[src/rtl/rr_access_arbiter_pkg.sv]
// Shared types and helpers for the round-robin access arbiter.
// The watchdog counter width is derived here from TIMEOUT.
package arb_pkg;

    typedef enum logic [1:0] {
        ARB   = 2'b00,
        ISSUE = 2'b01,
        WAIT  = 2'b10
    } arb_state_e;

    // A zero-width counter is illegal, so a disabled watchdog still gets one bit.
    function automatic int cnt_width(input int timeout);
        return (timeout > 0) ? $clog2(timeout + 1) : 1;
    endfunction

endpackage

[src/rtl/rr_access_arbiter_if.sv]
// Requester and target handshake bundle between the agents and the arbiter.
// The agents drive through master; the arbiter connects through slave.
interface rr_access_arbiter_if #(
    parameter int N = 4
);
    logic [N-1:0] req_i;
    logic [N-1:0] we_i;
    logic [N-1:0] gnt_o;
    logic [N-1:0] done_o;
    logic [N-1:0] err_o;
    logic         t_req;
    logic         t_we;
    logic         t_idle;
    logic         t_ack;

    modport master (
        output req_i, we_i, t_idle, t_ack,
        input  gnt_o, done_o, err_o, t_req, t_we
    );

    modport slave (
        input  req_i, we_i, t_idle, t_ack,
        output gnt_o, done_o, err_o, t_req, t_we
    );
endinterface

[src/rtl/rr_access_arbiter_rr_pick.sv]
// Combinational round-robin picker.
// It returns the first set request scanning upward from i_ptr+1, wrapping modulo N.
module rr_pick #(
    parameter  int N  = 4,
    localparam int IW = $clog2(N)
) (
    input  logic [N-1:0]  i_req,
    input  logic [IW-1:0] i_ptr,
    output logic [N-1:0]  o_hot,
    output logic [IW-1:0] o_idx,
    output logic          o_vld
);
    int w_j;

    always_comb begin
        o_hot = '0;
        o_idx = '0;
        o_vld = 1'b0;
        w_j   = 0;
        for (int i = 1; i <= N; i++) begin
            w_j = (int'(i_ptr) + i) % N;
            if (!o_vld && i_req[w_j[IW-1:0]]) begin
                o_vld               = 1'b1;
                o_idx               = w_j[IW-1:0];
                o_hot[w_j[IW-1:0]] = 1'b1;
            end
        end
    end
endmodule

[src/rtl/rr_access_arbiter.sv]
// Shares one req/we/ack target among N requesters with round-robin grants.
// Only one transaction is in flight at a time, and a watchdog aborts hung transactions.
module rr_access_arbiter
    import arb_pkg::*;
#(
    parameter  int N       = 4,
    parameter  int TIMEOUT = 16,
    localparam int CNT_W   = cnt_width(TIMEOUT),
    localparam int IW      = $clog2(N)
) (
    input  logic                 clk,
    input  logic                 resetn,
    rr_access_arbiter_if.slave   bus
);
    localparam logic [CNT_W-1:0] LP_CNT_LAST = CNT_W'((TIMEOUT > 0) ? TIMEOUT - 1 : 0);

    arb_state_e       r_state;
    logic [IW-1:0]    r_ptr;
    logic [IW-1:0]    r_idx;
    logic             r_we;
    logic [CNT_W-1:0] r_cnt;
    logic [N-1:0]     r_gnt;
    logic [N-1:0]     r_done;
    logic [N-1:0]     r_err;
    logic             r_treq;
    logic             r_twe;

    logic [N-1:0]     w_hot;
    logic [IW-1:0]    w_idx;
    logic             w_vld;
    logic             w_expire;

    rr_pick #(.N(N)) u_pick (
        .i_req (bus.req_i),
        .i_ptr (r_ptr),
        .o_hot (w_hot),
        .o_idx (w_idx),
        .o_vld (w_vld)
    );

    assign w_expire = (TIMEOUT != 0) && (r_cnt == LP_CNT_LAST);

    always_ff @(posedge clk or negedge resetn) begin
        if (!resetn) begin
            r_state <= ARB;
            r_ptr   <= IW'(N - 1);
            r_idx   <= '0;
            r_we    <= 1'b0;
            r_cnt   <= '0;
            r_gnt   <= '0;
            r_done  <= '0;
            r_err   <= '0;
            r_treq  <= 1'b0;
            r_twe   <= 1'b0;
        end else begin
            r_done <= '0;
            r_err  <= '0;
            unique case (r_state)
                ARB: begin
                    // A target that is not idle (for example, hung after an abort) blocks all grants.
                    if (w_vld && bus.t_idle) begin
                        r_idx   <= w_idx;
                        r_we    <= bus.we_i[w_idx];
                        r_gnt   <= w_hot;
                        r_state <= ISSUE;
                    end else begin
                        r_gnt <= '0;
                    end
                end
                ISSUE: begin
                    r_treq  <= 1'b1;
                    r_twe   <= r_we;
                    r_cnt   <= '0;
                    r_state <= WAIT;
                end
                WAIT: begin
                    r_treq <= 1'b0;
                    if (bus.t_ack || w_expire) begin
                        // If ack and expiry coincide, the ack takes priority.
                        if (bus.t_ack) r_done[r_idx] <= 1'b1;
                        else           r_err[r_idx]  <= 1'b1;
                        r_gnt   <= '0;
                        r_ptr   <= r_idx;
                        r_twe   <= 1'b0;
                        r_state <= ARB;
                    end else if (r_cnt != '1) begin
                        r_cnt <= r_cnt + 1'b1;
                    end
                end
                default: r_state <= ARB;
            endcase
        end
    end

    assign bus.gnt_o  = r_gnt;
    assign bus.done_o = r_done;
    assign bus.err_o  = r_err;
    assign bus.t_req  = r_treq;
    assign bus.t_we   = r_twe;
endmodule

[src/flat_wrapper.sv]
// flat-port wrapper written by rule: the top's interface ports become plain ports
module rr_access_arbiter_flat import arb_pkg::*;
#(
    parameter  int N       = 4,
    parameter  int TIMEOUT = 16,
    localparam int CNT_W   = cnt_width(TIMEOUT),
    localparam int IW      = $clog2(N)
)
  (clk, resetn, bus_req_i, bus_we_i, bus_t_idle, bus_t_ack, bus_gnt_o, bus_done_o, bus_err_o, bus_t_req, bus_t_we);
  rr_access_arbiter_if #(.N(N)) bus_i ();
  input  logic clk;
  input  logic resetn;
  input wire logic [$bits(bus_i.req_i)-1:0] bus_req_i;
  input wire logic [$bits(bus_i.we_i)-1:0] bus_we_i;
  input wire logic [$bits(bus_i.t_idle)-1:0] bus_t_idle;
  input wire logic [$bits(bus_i.t_ack)-1:0] bus_t_ack;
  output wire logic [$bits(bus_i.gnt_o)-1:0] bus_gnt_o;
  output wire logic [$bits(bus_i.done_o)-1:0] bus_done_o;
  output wire logic [$bits(bus_i.err_o)-1:0] bus_err_o;
  output wire logic [$bits(bus_i.t_req)-1:0] bus_t_req;
  output wire logic [$bits(bus_i.t_we)-1:0] bus_t_we;
  assign bus_i.req_i = bus_req_i;
  assign bus_i.we_i = bus_we_i;
  assign bus_i.t_idle = bus_t_idle;
  assign bus_i.t_ack = bus_t_ack;
  assign bus_gnt_o = bus_i.gnt_o;
  assign bus_done_o = bus_i.done_o;
  assign bus_err_o = bus_i.err_o;
  assign bus_t_req = bus_i.t_req;
  assign bus_t_we = bus_i.t_we;
  rr_access_arbiter #(.N(N), .TIMEOUT(TIMEOUT)) u_core (.clk(clk), .resetn(resetn), .bus(bus_i));
endmodule
[config.mk]
export PLATFORM = asap7
export DESIGN_NAME = rr_access_arbiter_flat
export DESIGN_NICKNAME = d
export VERILOG_FILES = /design/src/rtl/rr_access_arbiter_pkg.sv /design/src/rtl/rr_access_arbiter_if.sv /design/src/rtl/rr_access_arbiter_rr_pick.sv /design/src/rtl/rr_access_arbiter.sv /design/src/flat_wrapper.sv
export SDC_FILE = /design/constraint.sdc
export NUM_CORES = 1
export LEC_CHECK = 0
export ABC_CLOCK_PERIOD_IN_PS = 290
export BUFFER_PORTS_ARGS = -buffer_cell BUFx2_ASAP7_75t_R
export CORE_MARGIN = 0.5
export CORE_UTILIZATION = 35
export CORNER = TC
export DETAILED_ROUTE_END_ITERATION = 16
export PLACE_DENSITY = 0.58
export SYNTH_ARGS = -nofsm -noshare
export SYNTH_HDL_FRONTEND = slang
export SYNTH_HIERARCHICAL = 1
export SYNTH_MINIMUM_KEEP_SIZE = 0
export SYNTH_SLANG_ARGS = --single-unit
[constraint.sdc]
# times in ps, capacitances in fF
create_clock -name clk -period 290 [get_ports clk]
set_input_delay 72.5 -clock clk [delete_from_list [all_inputs] [get_ports clk]]
set_output_delay 72.5 -clock clk [all_outputs]
set_load 0.5 [all_outputs]
==> impl_metrics.env, run 1 <==
export IMPL_status="complete, no violations"
export IMPL_synth_top_area_share_pct=47.3
export IMPL_core_area_um2=58.0
export IMPL_whs_ps=27.7
export IMPL_grt_overflow_total=0
export IMPL_cp_slowest_cell="DFFASRHQNx1"
export IMPL_postCtsSetupBuffers=0
export IMPL_fin_cells=261
export IMPL_internal_power_uw=218
export IMPL_route_detailed_drc=0
export IMPL_clk_latency_ps=53
export IMPL_cts_tree="done"
export IMPL_netlist_top_cells_count="INVx1 (39), DFFASRHQNx1 (26), OA211x2 (9)"
export IMPL_ant_nets=0
export IMPL_ys_warn_count=34
export IMPL_grt_util_all_layers_pct=5.57
export IMPL_critPathTopFamily="compound AO/OA/AOI/OAI gates"
export IMPL_numCtsBuffers=3
export IMPL_ioPinCount=26
export IMPL_avgViaCountPerCell=5.59
export IMPL_max_freq_mhz=3670
export IMPL_switching_share_pct=42.1
export IMPL_die_area_um2=76.0
export IMPL_tightest_slew_ps=117
export IMPL_cap_viol_max_count=0
export IMPL_cts_root_buffer="BUFx2"
export IMPL_tns_ps=0
export IMPL_synth_comb_area_leader="compound AO/OA/AOI/OAI gates"
export IMPL_final_net_count=218
export IMPL_period_minus_slack_ps=272
export IMPL_multi_input_area_um2=8.51
export IMPL_gp_congestion=0.500
export IMPL_rows=28
export IMPL_p_leak_nw=15.6
export IMPL_cts_hold_buf=0
export IMPL_reg2reg_setup_slack_ps=18
export IMPL_p_per_area_nw_per_um2=14700
export IMPL_p_comb_share_pct=47.9
export IMPL_path_max_fanout=9
export IMPL_synth_seq_cells=26
export IMPL_path_class="register to register"
export IMPL_cp_arrival_ps=311
export IMPL_vias=1458
export IMPL_utilization_pct=44.1
export IMPL_yosysMostFrequentCell="INVx1"
export IMPL_cts_path_max_buffers=2
export IMPL_cp_cell_sequence="INVx2, OAI21x1, AO21x1, OA211x2, OA211x2, OR3x1, OAI21x1"
export IMPL_synth_cell_type_count=24
export IMPL_hp_class="primary input to async pin"
export IMPL_avgSynthCellArea_um2=0.139
export IMPL_portBuffers=25
export IMPL_final_setup_viol_count=0
export IMPL_initial_utilization_pct=36.0
export IMPL_dp_hpwl_um=250
export IMPL_grt_setup_unrepaired="false"
export IMPL_synthSimpleGateAreaFrac_pct=17.8
export IMPL_n_fill_cell=307
export IMPL_clock_sinks=26
export IMPL_synth_seq_area_share_pct=47.3
export IMPL_dpl_cell_area_um2=25.3
export IMPL_p_seq_share_pct=40.2
export IMPL_first_pass_iters=2
export IMPL_drive_gt1_share_pct=30.7
export IMPL_wirelength_um=324
export IMPL_yosys_area_share_xor_xnor_pct=0
export IMPL_cpPeakStageDelay_ps=70
export IMPL_dp_cells=257
export IMPL_fin_worst_skew_ps=7.75
export IMPL_final_area_um2=25.6
export IMPL_slew_viol_final=0
export IMPL_final_period_utilization_pct=93.9
export IMPL_wl_per_cell_um=1.24
export IMPL_grt_pass1_wl_um=552
export IMPL_syn2layout_area_growth_pct=22.6
export IMPL_total_power_uw=376
export IMPL_hold_viol=0
export IMPL_path_clk_slew_ps=48
export IMPL_critPathRequiredTime_ps=328
export IMPL_diodes=0
export IMPL_vdd_drop_max_mv=2.92
export IMPL_switching_power_uw=158
export IMPL_synth_async_reset_ratio_pct=100
export IMPL_synth_largest_area_cell="DFFASRHQNx1"
export IMPL_fin_ws_ps=17.7
export IMPL_regArea_um2=9.86
export IMPL_grt_max_degree=27
export IMPL_synthTopCellsByArea="DFFASRHQNx1 (47%), INVx1 (8.2%), OA211x2 (5.0%), OAI22x1 (3.5%), OR3x1 (3.4%)"
export IMPL_mappedNetlistArea_um2=20.8
export IMPL_fp_dieH_um=8.72
export IMPL_worstPathBufferInverterCount=1
export IMPL_clkPwrFrac_pct=11.9
export IMPL_synth_compound_area_share_pct=23.0
export IMPL_crit_path_end_kind="register"
export IMPL_relSlewSlack_pct=63.4
export IMPL_synthAdderAreaFrac_pct=0
export IMPL_critPathLaunchType="register"
export IMPL_die_width_um=8.72
export IMPL_h_tree_depth=1
export IMPL_drtIter0Drc=31
export IMPL_grt_pass1_vias=1278
export IMPL_postSynthCellCount=150
export IMPL_ys_flop_type="DFFASRHQNx1"
export IMPL_dp_slack_ps=3.01
==> sequential cells by signal, summed over array words and instances (netlist names) <==
signal / count
u_core/r_cnt: 5
u_core/bus.done_o: 4
u_core/bus.err_o: 4
u_core/bus.gnt_o: 4
u_core/r_idx: 2
u_core/r_ptr: 2
u_core/r_state: 2
u_core/bus.t_req: 1
u_core/bus.t_we: 1
u_core/r_we: 1
==> per-layer routing <==
layer	up-vias	global-route usage (%)	wire length [µm]
M7	-	0	0
M6	0	0	0
M5	0	1.74	9
M4	15	1.61	18
M3	59	10.4	154
M2	803	13.6	142
M1	581	-	-
==> kinds of logic after synthesis <==
kind of cell / after synthesis
buf+inv: 45
simple gates: 40
other cells: 1
compound gates: 38
flops: 26
==> layout by cell type (no fill, tap or decap), drive strengths merged <==
master     Yosys  final
AND3           4      4
AOI211         2      2
OAI22          5      5
BUF            4     33
AO221          2      2
TIEHI          1     26
DFFASRHQN     26     26
AO21           6      6
INV           41     42
OR4            4      4
OA211          9      9
NOR2           6      6
OAI21          4      4
AND4           6      6
OA21           6      6
OA31           3      3
AND2           6      6
NAND2          5      5
OR3            9      9
AOI21          1      1
==> final timing paths <==
| path | start | to | cells past startpoint |
|---|---|---|---|
| min in group clk | bus_t_ack | u_core/bus.done_o[3] | 2 |
| hold reg to reg | u_core/bus.gnt_o[3] | u_core/bus.gnt_o[3] | 1 |
| setup / recovery | u_core/r_ptr[1] | u_core/r_we | 7 |
| hold / removal | resetn | u_core/bus.t_req | 1 |
| max in group asynchronous | resetn | u_core/r_ptr[0] | 1 |
| setup reg to reg | u_core/r_ptr[1] | u_core/r_we | 7 |
==> power groups by stage <==
| stage | logic [mW] | registers [mW] | clock network, mW |
|---|---|---|---|
| after floorplan | 0.161 | 0.147 | 0 |
| after global placement | 0.181 | 0.154 | 0 |
| after detailed placement | 0.181 | 0.154 | 0 |
| after CTS | 0.181 | 0.150 | 0.0456 |
| after global routing | 0.190 | 0.153 | 0.0492 |
| final | 0.180 | 0.151 | 0.0448 |
==> final cells by class <==
| type | count | area share (%) |
|---|---|---|
| timing repair buffer | 30 | 8.84 |
| tap | 56 | 6.39 |
| clock buffer | 3 | 0.856 |
| multi-input combinational | 78 | 33.3 |
| sequential | 26 | 38.6 |
| clock inverter | 1 | 0.285 |
| inverter | 41 | 7.30 |
| tie | 26 | 4.45 |
==> what timing repair did <==
item,CTS,global route
hold endpoints to repair,0,0
setup endpoints to repair,0,1
gates resized for setup,0,1
(Power assumes the default switching activity.)
==> run 2, diff against run 1 <==
- CORE_MARGIN: 0.5 -> unset
- CTS_BUF_LIST: unset -> BUFx16f_ASAP7_75t_R
==> run 2 against run 1 <==
Critical path depth is the same. Clock power grew 140%. Worst setup slack lost 7.5 ps. Combinational power is essentially flat. Sequential cell count is the same.
==> impl_metrics.env, run 2 (synthesis results as in run 1) <==
export IMPL_status="complete, no violations"
export IMPL_grt_setup_unrepaired="false"
export IMPL_syn2layout_area_growth_pct=25.7
export IMPL_portBuffers=25
export IMPL_reg2reg_setup_slack_ps=10
export IMPL_cap_viol_max_count=0
export IMPL_clock_sinks=26
export IMPL_final_net_count=218
export IMPL_gp_congestion=0.507
export IMPL_postCtsSetupBuffers=0
export IMPL_grt_util_all_layers_pct=4.68
export IMPL_p_per_area_nw_per_um2=16800
export IMPL_cp_arrival_ps=297
export IMPL_cts_path_max_buffers=2
export IMPL_grt_overflow_total=0
export IMPL_largest_reg_flops=5
export IMPL_n_fill_cell=309
export IMPL_cts_hold_buf=0
export IMPL_relSlewSlack_pct=63.4
export IMPL_drive_gt1_share_pct=29.9
export IMPL_cp_slowest_cell="DFFASRHQNx1"
export IMPL_path_class="register to register"
export IMPL_rows=28
export IMPL_vias=1429
export IMPL_first_pass_iters=2
export IMPL_cpPeakStageDelay_ps=54
export IMPL_clk_latency_ps=37
export IMPL_hp_class="primary input to async pin"
export IMPL_fin_worst_skew_ps=2.23
export IMPL_final_setup_viol_count=0
export IMPL_tns_ps=0
export IMPL_cts_tree="done"
export IMPL_layout_common_cells="INVx1 (39), DFFASRHQNx1 (26), TIEHIx1 (26)"
export IMPL_vdd_drop_max_mv=4.52
export IMPL_tightest_slew_ps=117
export IMPL_fin_ws_ps=10.1
export IMPL_die_width_um=9.72
export IMPL_critPathRequiredTime_ps=307
export IMPL_rr_endpoint="u_core/r_we"
export IMPL_worst_r2r_cell_count=7
export IMPL_fin_cells=260
export IMPL_hold_viol=0
export IMPL_top_register="u_core/r_cnt"
export IMPL_crit_path_end_kind="register"
export IMPL_numCtsBuffers=3
export IMPL_m3_length_um=157
export IMPL_critPathLaunchType="register"
export IMPL_final_period_utilization_pct=96.5
export IMPL_route_m4_wl_um=26
export IMPL_slew_viol_final=0
export IMPL_grt_max_degree=27
export IMPL_drtIter0Drc=37
export IMPL_dp_hpwl_um=260
export IMPL_die_area_um2=94.4
export IMPL_use_m3_pct=8.25
export IMPL_path_clk_slew_ps=12
export IMPL_period_minus_slack_ps=280
export IMPL_initial_utilization_pct=36.0
export IMPL_regToRegStartpoint="u_core/r_ptr[1]"
export IMPL_grt_pass1_vias=1307
export IMPL_dp_cells=257
export IMPL_h_tree_depth=1
export IMPL_avgViaCountPerCell=5.50
export IMPL_dp_slack_ps=3.92
export IMPL_diodes=0
export IMPL_ioPinCount=26
export IMPL_mostFrequentLayoutCell="INVx1"
export IMPL_m2_usage_pct=11.8
export IMPL_fp_dieH_um=9.72
export IMPL_m2_length_um=151
export IMPL_wirelength_um=341
export IMPL_max_freq_mhz=3570
export IMPL_top_usage_layer="M2"
export IMPL_grt_pass1_wl_um=587
export IMPL_core_area_um2=58.0
export IMPL_wl_per_cell_um=1.31
export IMPL_ant_nets=0
export IMPL_cts_resized=0
export IMPL_path_max_fanout=9
export IMPL_route_detailed_drc=0
export IMPL_cp_cell_sequence="INVx1, OAI21x1, AO21x1, OA211x2, OA211x2, OR3x1, OAI21x1"
export IMPL_use_m4_pct=1.90
export IMPL_total_power_uw=441
export IMPL_p_leak_nw=16.8
export IMPL_cts_root_buffer="BUFx16f"
[run 2: changes by cell type in the layout (fill, tap and decap cells not counted), sizes merged]
cell	before	now
INV	42	41
[run 2: worst max-delay path, delay by kind of cell, from the launching register on]
| kind | cells | cell delay, ps |
|---|---|---|
| AOI/OAI and AO/OA | 5 | 132 |
| DFF | 1 | 54 |
| buffers and inverters | 1 | 39 |
| and+or+nand+nor | 1 | 33 |
[run 2: stage by stage]
stage / util [%] / hold slack [ps] / area, µm²
final: 45.2 / 53.8 / 26.2
after global routing: 45.2 / 55.6 / 26.2
after CTS: 45.2 / 55.4 / 26.2
after detailed placement: 43.6 / 57.6 / 25.3
after global placement: 43.6 / 57.7 / 25.3
after floorplan: - / 45.8 / 21.9
[run 2: worst max path at each step]
stage,startpoint,slack [ps],depth (start not counted),end
after global routing,u_core/r_ptr[1],6,7,u_core/r_we
final,u_core/r_ptr[1],10,7,u_core/r_we
after detailed placement,bus_req_i[0],4,8,u_core/r_we
after global placement,bus_req_i[0],7,8,u_core/r_we
after CTS,u_core/r_ptr[1],13,7,u_core/r_we
after floorplan,u_core/r_ptr[0],21,8,u_core/r_we
[run 2: layout make-up]
class                           count  area [µm²]  area share [%]
Tap cell                           56        1.63            6.23
Sequential cell                    26        9.86            37.6
Tie cell                           26        1.14            4.34
Clock buffer                        3       0.962            3.67
Inverter                           41        1.85            7.06
Timing Repair Buffer               30        2.26            8.62
Multi-Input combinational cell     78        8.51            32.5
[run 2: report_power, final]
part | internal [mW] | switching, mW | total (mW)
Clock | 0.0718 | 0.0365 | 0.108
Sequential | 0.124 | 0.0284 | 0.152
Combinational | 0.0835 | 0.0967 | 0.180
Total | 0.279 | 0.162 | 0.441
[run 2: metal layers]
metal,part of all wire [%],up-vias
M1,-,580
M2,44,778
M3,46,58
M4,7.6,13
M5,1.8,0
M6,0,0
M7,0,-
==> run 3, diff against run 2 <==
- SYNTH_HIERARCHICAL: 1 -> unset
- SYNTH_MINIMUM_KEEP_SIZE: 0 -> unset
==> run 3 against run 2 <==
Design area decreased by 0.89%. Combinational power decreased by 10%. Sequential cell count unchanged. Total power decreased by 6.9%. Utilization decreased by 0.40 points. Critical path depth decreased by 2. Worst setup slack improved by 27 ps. Sequential power decreased by 7%. Maximum frequency increased by 10%. Critical path type unchanged. Critical endpoint is now u_core.r_we.
==> impl_metrics.env, run 3 <==
export IMPL_status="complete, no violations"
export IMPL_yosysMostFrequentCell="INVx1"
export IMPL_tns_ps=0
export IMPL_postSynthCellCount=146
export IMPL_final_period_utilization_pct=87.4
export IMPL_ant_nets=0
export IMPL_cts_root_buffer="BUFx16f"
export IMPL_synth_cell_type_count=32
export IMPL_critPathLaunchType="register"
export IMPL_route_detailed_drc=0
export IMPL_critPathTopFamily="compound AO/OA/AOI/OAI gates"
export IMPL_tightest_slew_ps=118
export IMPL_critPathRequiredTime_ps=322
export IMPL_worstPathBufferInverterCount=0
export IMPL_grt_util_all_layers_pct=5.05
export IMPL_slew_viol_final=0
export IMPL_clkPwrFrac_pct=26.2
export IMPL_cp_slowest_cell="DFFASRHQNx1"
export IMPL_path_class="register to register"
export IMPL_largest_reg_flops=5
export IMPL_vdd_drop_max_mv=5.15
export IMPL_synth_largest_area_cell="DFFASRHQNx1"
export IMPL_drtIter0Drc=69
export IMPL_synth_async_reset_ratio_pct=100
export IMPL_initial_utilization_pct=36.2
export IMPL_grt_overflow_total=0
export IMPL_cpPeakStageDelay_ps=82
export IMPL_ys_flop_type="DFFASRHQNx1"
export IMPL_mappedNetlistArea_um2=21.0
export IMPL_route_m4_wl_um=27
export IMPL_diodes=0
export IMPL_m2_length_um=149
export IMPL_synth_comb_area_leader="compound AO/OA/AOI/OAI gates"
export IMPL_cp_arrival_ps=285
export IMPL_synthAdderAreaFrac_pct=0.625
export IMPL_hp_class="primary input to async pin"
export IMPL_wirelength_um=375
export IMPL_fin_worst_skew_ps=1.58
export IMPL_period_minus_slack_ps=253
export IMPL_ioPinCount=26
export IMPL_synthTopCellsByArea="DFFASRHQNx1 (47%), INVx1 (5.6%), OAI21x1 (4.4%), AO21x1 (4.2%), AND3x1 (3.3%)"
export IMPL_synthSimpleGateAreaFrac_pct=17.7
export IMPL_syn2layout_area_growth_pct=23.8
export IMPL_first_pass_iters=3
export IMPL_dp_slack_ps=10.8
export IMPL_final_net_count=211
export IMPL_die_area_um2=94.9
export IMPL_netlist_top_cells_count="INVx1 (27), DFFASRHQNx1 (26), AO21x1 (10)"
export IMPL_p_comb_share_pct=39.5
export IMPL_n_fill_cell=304
export IMPL_cap_viol_max_count=0
export IMPL_fin_cells=253
export IMPL_vias=1461
export IMPL_synth_seq_cells=26
export IMPL_numCtsBuffers=3
export IMPL_top_register="u_core.r_cnt"
export IMPL_portBuffers=25
export IMPL_grt_max_degree=27
export IMPL_reg2reg_setup_slack_ps=37
export IMPL_crit_top_cell="OA211x2"
export IMPL_layout_common_cells="INVx1 (27), DFFASRHQNx1 (26), TIEHIx1 (26)"
export IMPL_switching_share_pct=35.8
export IMPL_switching_power_uw=147
export IMPL_whs_ps=52.7
export IMPL_final_setup_viol_count=0
export IMPL_clock_sinks=26
export IMPL_regToRegStartpoint="u_core.r_ptr[0]"
export IMPL_synth_seq_area_share_pct=47.0
export IMPL_avgSynthCellArea_um2=0.144
export IMPL_avgViaCountPerCell=5.77
export IMPL_internal_power_uw=263
export IMPL_mostFrequentLayoutCell="INVx1"
export IMPL_p_per_area_nw_per_um2=15800
export IMPL_synth_compound_area_share_pct=23.3
export IMPL_clk_latency_ps=37
export IMPL_max_freq_mhz=3950
export IMPL_rr_endpoint="u_core.r_we"
export IMPL_cts_resized=0
export IMPL_relSlewSlack_pct=63.0
export IMPL_p_seq_share_pct=34.4
export IMPL_worst_r2r_cell_count=5
export IMPL_h_tree_depth=1
export IMPL_wl_per_cell_um=1.48
export IMPL_postCtsSetupBuffers=0
export IMPL_hold_viol=0
export IMPL_yosys_area_share_xor_xnor_pct=0
export IMPL_die_width_um=9.74
export IMPL_fin_ws_ps=36.7
export IMPL_dp_hpwl_um=300
export IMPL_fp_dieH_um=9.74
export IMPL_gp_congestion=0.517
export IMPL_cts_tree="done"
export IMPL_path_clk_slew_ps=11
export IMPL_synth_top_area_share_pct=47.0
export IMPL_p_leak_nw=17.0
export IMPL_drive_gt1_share_pct=28.4
export IMPL_cts_path_max_buffers=2
export IMPL_ys_warn_count=1
export IMPL_grt_setup_unrepaired="false"
export IMPL_core_area_um2=58.0
export IMPL_dp_cells=250
export IMPL_crit_path_end_kind="register"
export IMPL_cts_hold_buf=0
export IMPL_grt_pass1_vias=1419
export IMPL_grt_pass1_wl_um=631
export IMPL_path_max_fanout=6
export IMPL_cp_cell_sequence="NAND2x2, OA211x2, OA211x2, OA211x2, AO221x2"
export IMPL_m3_length_um=185
export IMPL_rows=28
-- run 3: worst max path at each step --
stage	slack, ps	endpoint	from	cells past startpoint
global placement	14	u_core.r_we	bus_req_i[1]	6
floorplan	39	u_core.r_we	u_core.r_ptr[1]	5
CTS	37	u_core.r_we	u_core.r_ptr[0]	5
finish	37	u_core.r_we	u_core.r_ptr[0]	5
global route	31	u_core.r_we	u_core.r_ptr[0]	5
detailed placement	11	u_core.r_we	bus_req_i[1]	6
-- run 3: area by class of cell --
cell class | instances | area [µm²] | area share, %
timing repair buffer | 31 | 2.35 | 9.03
multi-input combinational | 82 | 8.75 | 33.7
inverter | 29 | 1.30 | 4.99
tap | 56 | 1.63 | 6.29
sequential | 26 | 9.86 | 37.9
tie | 26 | 1.14 | 4.38
clock buffer | 3 | 0.962 | 3.70
-- run 3: power by group through the flow --
stage,Clock (mW),Sequential (mW),Combinational (mW)
3_5_place_dp,0,0.143,0.162
4_1_cts,0.109,0.141,0.163
6_report,0.107,0.141,0.162
3_3_place_gp,0,0.142,0.161
5_1_grt,0.112,0.143,0.172
2_1_floorplan,0,0.135,0.139
-- run 3: per-stage QoR --
stage	utilization (%)	power, mW	cell area [µm²]
finish	44.8	0.410	26.0
global route	44.8	0.427	26.0
CTS	44.8	0.413	26.0
detailed placement	43.2	0.305	25.0
global placement	43.2	0.304	25.0
floorplan	-	0.274	22.1
-- run 3: worst register-to-register path, stage by stage, from the launching register on --
cell	delay [ps]
DFFASRHQNx1	82
NAND2x2	22
OA211x2	45
OA211x2	33
OA211x2	31
AO221x2	36
-- run 3: metal layers --
layer | share of wire (%) | track usage, % | up-vias
M1 | - | - | 581
M2 | 40 | 11.4 | 810
M3 | 49 | 9.71 | 56
M4 | 7.2 | 1.81 | 14
M5 | 3.2 | 1.72 | 0
M6 | 0 | 0 | 0
M7 | 0 | 0 | -
-- run 3: cell families after synthesis --
logic type               Yosys count
AO/OA/AOI/OAI                     42
AND/OR/NAND/NOR                   39
buffers and inverters             37
flip-flops                        26
adder cells (fa/ha/maj)            1
other                              1
